**src/rtl/nvme_admin_queue_fifo.sv**
```systemverilog
// Single-clock admin-path FIFO with occupancy, almost-full, show-ahead read
// and sticky overflow/underflow flags. Flags are registered from next occupancy.
module nvme_admin_queue_fifo #(
  parameter int unsigned WIDTH     = 181,
  parameter int unsigned DEPTH     = 8,
  parameter int unsigned AF_THRESH = DEPTH - 2,
  parameter int unsigned SHOWAHEAD = 0,
  parameter int unsigned AW        = $clog2(DEPTH)
) (
  input  logic             clk,
  input  logic             rst,
  input  logic [WIDTH-1:0] data,
  input  logic             wrreq,
  input  logic             rdreq,
  output logic [WIDTH-1:0] q,
  output logic             rdempty,
  output logic             wrfull,
  output logic             almost_full,
  output logic [AW:0]      usedw,
  output logic             overflow_err,
  output logic             underflow_err
);

  localparam int unsigned CW = AW + 1;

  logic [WIDTH-1:0] mem [DEPTH];
  logic [AW-1:0]    wp;
  logic [AW-1:0]    rp;
  logic [AW-1:0]    wp_nxt;
  logic [AW-1:0]    rp_nxt;
  logic [AW:0]      usedw_nxt;
  logic [WIDTH-1:0] q_nxt;
  logic             wr_acc;
  logic             rd_acc;

  // Accept decisions use only registered flags, so no request-to-flag path exists.
  always_comb begin
    wr_acc    = 1'b0;
    rd_acc    = 1'b0;
    wp_nxt    = wp;
    rp_nxt    = rp;
    usedw_nxt = usedw;
    q_nxt     = q;

    wr_acc    = wrreq & ~wrfull;
    rd_acc    = rdreq & ~rdempty;
    if (wr_acc) wp_nxt = wp + AW'(1);
    if (rd_acc) rp_nxt = rp + AW'(1);
    usedw_nxt = usedw + CW'(wr_acc) - CW'(rd_acc);

    if (SHOWAHEAD != 0) begin
      // Next head may be the entry being written this cycle (FIFO becoming non-empty).
      if (usedw_nxt == CW'(0))
        q_nxt = '0;
      else if (wr_acc && (rp_nxt == wp))
        q_nxt = data;
      else
        q_nxt = mem[rp_nxt];
    end else begin
      if (rd_acc) q_nxt = mem[rp];
    end
  end

  // Pointers, occupancy, flags and read data.
  always_ff @(posedge clk) begin
    if (rst) begin
      wp            <= '0;
      rp            <= '0;
      usedw         <= '0;
      rdempty       <= 1'b1;
      wrfull        <= 1'b0;
      almost_full   <= 1'b0;
      q             <= '0;
      overflow_err  <= 1'b0;
      underflow_err <= 1'b0;
    end else begin
      wp          <= wp_nxt;
      rp          <= rp_nxt;
      usedw       <= usedw_nxt;
      rdempty     <= (usedw_nxt == CW'(0));
      wrfull      <= (usedw_nxt == CW'(DEPTH));
      almost_full <= (usedw_nxt >= CW'(AF_THRESH));
      q           <= q_nxt;
      if (wrreq && wrfull)  overflow_err  <= 1'b1;
      if (rdreq && rdempty) underflow_err <= 1'b1;
    end
  end

  // Storage is not reset; requests during reset never write.
  always_ff @(posedge clk) begin
    if (!rst && wr_acc) mem[wp] <= data;
  end

endmodule

```
**config.mk**
```make
export PLATFORM = ihp-sg13g2
export DESIGN_NAME = nvme_admin_queue_fifo
export DESIGN_NICKNAME = d
export VERILOG_FILES = /design/src/rtl/nvme_admin_queue_fifo.sv
export SDC_FILE = /design/constraint.sdc
export NUM_CORES = 2
export LEC_CHECK = 0
export BUFFER_PORTS_ARGS = -buffer_cell sg13g2_buf_2
export CAP_MARGIN = 40
export CORE_ASPECT_RATIO = 1.25
export CORE_MARGIN = 20
export CORE_UTILIZATION = 60
export DETAILED_ROUTE_END_ITERATION = 8
export GPL_TIMING_DRIVEN = 0
export PLACE_DENSITY = 0.82
export SLEW_MARGIN = 30
export SYNTH_ARGS = -nofsm -noshare
export SYNTH_HDL_FRONTEND = slang
export SYNTH_SLANG_ARGS = --single-unit
```
**constraint.sdc**
```tcl
create_clock -name clk -period 2.2 [get_ports clk]
set_clock_uncertainty 0.15 [all_clocks]
set_input_delay 0.44 -clock clk [delete_from_list [all_inputs] [get_ports clk]]
set_output_delay 0.44 -clock clk [all_outputs]
set_load 0.02 [all_outputs]
```
==> summary.txt <==
Clock network
  – Clk Latency, worst-skew pair: 0.45 ns
  – Longest Clk Path Bufs: 4
  – TritonCTS clock tree: built
  – Root buf cell: buf_16
  – CTS clk-pin slew, worst paths: 0.03 ns
  – Sink Count: approximately 1600
  – Cts bufs inserted: ~260
  – H-tree depth: 5

Hold path
  – Hold Path Origin: wrreq
  – Worst Hold Endpoint: overflow_err$_SDFFE_PP0P_
  – Hold Path Cell Cnt: 3
  – Hold Path Class: input port to flop

Worst setup path
  – Crit path arrival time: 2.39 ns
  – Kind of critical path: flop to flop
  – Critical R2R Capture: q[144]$_SDFFE_PP0P_
  – Startpoint Class: flop
  – R2R depth: 10
  – CP Capture Type: flop
  – Worst EP required: ~2.4 ns
  – FF-to-FF setup slack: -0.02 ns
  – R2r startpoint: rdempty$_SDFF_PP1_
  – CP Max Fanout: 8

STA
  – Fin Hold WS: 0.105 ns
  – Fin crit share: 101%
  – Worst Max-Slew Pin Slew: 0.550 ns
  – Final worst-path setup slack: -0.0177 ns
  – Final setup viols: 1
  – Final Slew Violations: 0
  – Final Hold Viols: 0
  – F_max: 451 MHz
  – Worst slew margin: between 70 and 80%
  – Final period demand of the worst path: 2.22 ns
  – Max-fanout violation count: 1
  – RSZ-0062 raised after global routing: yes

Drt
  – Vias: 45600
  – Post-Route WL: 282000 um
  – DR WL/cell: 37.2 um
  – Iter 0 DRT Violations: 2111
  – Metal3 wire len: 121000 um
  – Wl on Metal2: 153000 um
  – Post-route DRC: 0
  – Pre-Repair DR Iteration Count: 4
  – DRT antenna net count: 0
  – DR WL Metal4: 8210 um
  – Via/cell ratio: 6.01

GRT
  – Pin count of the biggest net entering global routing: 17
  – Initial antenna violation count: 10
  – First-pass GRT wire length: 409000 um
  – All-layer global routing usage: 13.2%
  – Gr ovfl total: 0
  – Vias in the first global route: approximately 49000

Die
  – Ports: 375
  – Tapcells: 0
  – Starting Density: 60.8%
  – Die area: 270000 um2
  – Core Region: 227000 um2
  – Row count: 140
  – Die X: 468 um
  – Die Ht: 576 um

Cells and area
  – Area added between synthesis and finish: 20.6%
  – Share of post-route cells with drive strength above 1: 11.4%
  – Nets: 7768
  – Final core occ: 73.3%

Power and ir drop
  – Leak: 5.14 uW
  – Peak supply drop: 10400 uV
  – Pwr/cell area: 518 nW/um2
  – Overall power: 86100 uW

Placement
  – Routability cong.: 0.533
  – Placement Setup Slack: -0.347 ns
  – Post-DP HPWL: 214000 um
  – IO buf count: around 190

Outcome
  – Run status: complete, but fails checks
  – Failing checks: fanout limit, setup timing

Synthesis
  – Cell Area, Synth: 138000 um2
  – Syn avg cell area: 26.6 um2
  – Netlist cell types: 35
  – Synthesis Warnings: 1
  – Number of synthesized register bits: 1644
  – Seq/Total Area, Yosys: 58.5%
  – Syn Inst Count: 5177

Flow run
  – Max-cap violations: 0
-- power breakdown --
part | internal [uW] | switching (uW)
registers | 47400 | 1800
logic | 5970 | 4240
clock network | 17800 | 8950
-- cell type report --
| type | instances | area, um2 |
|---|---|---|
| Fill cell | 8658 | 60500 |
| Antenna cell | 1 | 5.44 |
| Clock buffer | 269 | 12200 |
| Multi-Input combinational cell | 2969 | 48900 |
| Sequential cell | 1644 | 80500 |
| Timing Repair Buffer | 506 | 4090 |
| Clock inverter | 1 | 10.9 |
| Buffer | 559 | 8370 |
| Tie cell | 1644 | 11900 |
| Inverter | 4 | 23.6 |
-- cells in the mapped netlist (all sizes together) --
master	n	area, um2
tiehi	1	7.26
mux2	1812	32900
xnor2	4	58.1
and4	1	14.5
nand2	7	58.1
inv	4	23.6
a21o	183	2320
or4	2	29.0
xor2	3	43.5
nand3b	1	12.7
a221oi	2	29.0
nand2b	4	41.7
and3	2	25.4
a21oi	6	54.4
dfrbpq	1644	80500
nor2	556	4040
buf	559	8360
nor3	3	34.5
nand4	4	43.5
nor2b	4	39.9
or2	1	9.07
mux4	181	6900
nand3	6	54.4
nor4	185	2060
and2	2	18.1
-- repair_timing --
| action | 4_1_cts | 5_1_grt |
|---|---|---|
| resized for setup | 5 | 47 |
| hold endpoints to repair | 1 | 0 |
| endpoints found under the setup margin | 9 | 167 |
| hold buffers | 1 | 0 |
| setup buffers | 0 | 0 |
-- routing by layer --
layer | track usage (%) | share of wire [%]
Metal2 | 33.1 | 54
Metal3 | 20.6 | 43
Metal4 | 0.505 | 2.9
Metal5 | 0 | 0.043
-- cell usage in the layout (no fill, tap or decap), types with 4 or more instances in the layout --
| cell type | n |
|---|---|
| mux2_1 | 1812 |
| dfrbpq_1 | 1644 |
| tiehi | 1644 |
| nor2_1 | 556 |
| buf_1 | 493 |
| buf_2 | 308 |
| buf_16 | 296 |
| a21o_1 | 183 |
| mux4_1 | 181 |
| nor4_1 | 165 |
| buf_8 | 157 |
| buf_4 | 79 |
| nor4_2 | 20 |
| nand3_1 | 6 |
| a21oi_1 | 6 |
| nand2_1 | 5 |
| xnor2_1 | 4 |
| nand4_1 | 4 |
-- worst max path at each step --
stage / startpoint / to / slack (ns) / cells after the start
2_1_floorplan: wrreq / mem[4][110]$_DFFE_PP_ / 0.63 / 9
3_3_place_gp: rdreq / q[38]$_SDFFE_PP0P_ / 0.04 / 9
3_5_place_dp: rdreq / q[38]$_SDFFE_PP0P_ / -0.35 / 11
4_1_cts: rdempty$_SDFF_PP1_ / q[145]$_SDFFE_PP0P_ / -0.01 / 10
5_1_grt: rdempty$_SDFF_PP1_ / q[145]$_SDFFE_PP0P_ / -0.12 / 10
6_report: rdempty$_SDFF_PP1_ / q[144]$_SDFFE_PP0P_ / -0.02 / 10
-- critical path, cell delays in order (launching register included) --
cell	delay [ns]
dfrbpq_1	0.26
nor2b_1	0.09
buf_4	0.11
buf_1	0.19
nand2_2	0.08
buf_4	0.12
buf_4	0.15
buf_4	0.11
buf_1	0.23
nor4_1	0.45
a21o_1	0.16
-- through the flow --
stage / setup TNS, ns / cell area, um2 / instances
CTS: -0.0242 / 166000 / 7595
floorplan: 0 / 150000 / 6820
global placement: 0 / 151000 / 7012
finish: -0.0177 / 166000 / 7597
detailed placement: -200.04 / 154000 / 7324
global route: -0.410 / 166000 / 7596
-- logic make-up (layout without fill, tap and decap cells) --
| family | after synthesis | after routing | synth area share [%] |
|---|---|---|---|
| buffers and inverters | 563 | 1339 | 6.09 |
| XOR/XNOR | 7 | 7 | 0.0738 |
| AND/OR/NAND/NOR | 778 | 778 | 4.70 |
| AO/OA/AOI/OAI | 191 | 191 | 1.75 |
| other | 1 | 1645 | 0.00527 |
| multiplexers | 1993 | 1993 | 28.9 |
| flip-flops | 1644 | 1644 | 58.5 |
-- flip-flops by register name, summed over array words and instances, names as in the netlist --
| name | count |
|---|---|
| q | 181 |
| wrfull | 1 |
| almost_full | 1 |
| wp | 3 |
| mem | 1448 |
| rdempty | 1 |
| usedw | 4 |
| rp | 3 |
| underflow_err | 1 |
| overflow_err | 1 |
Power figures use the tool's default switching activity.
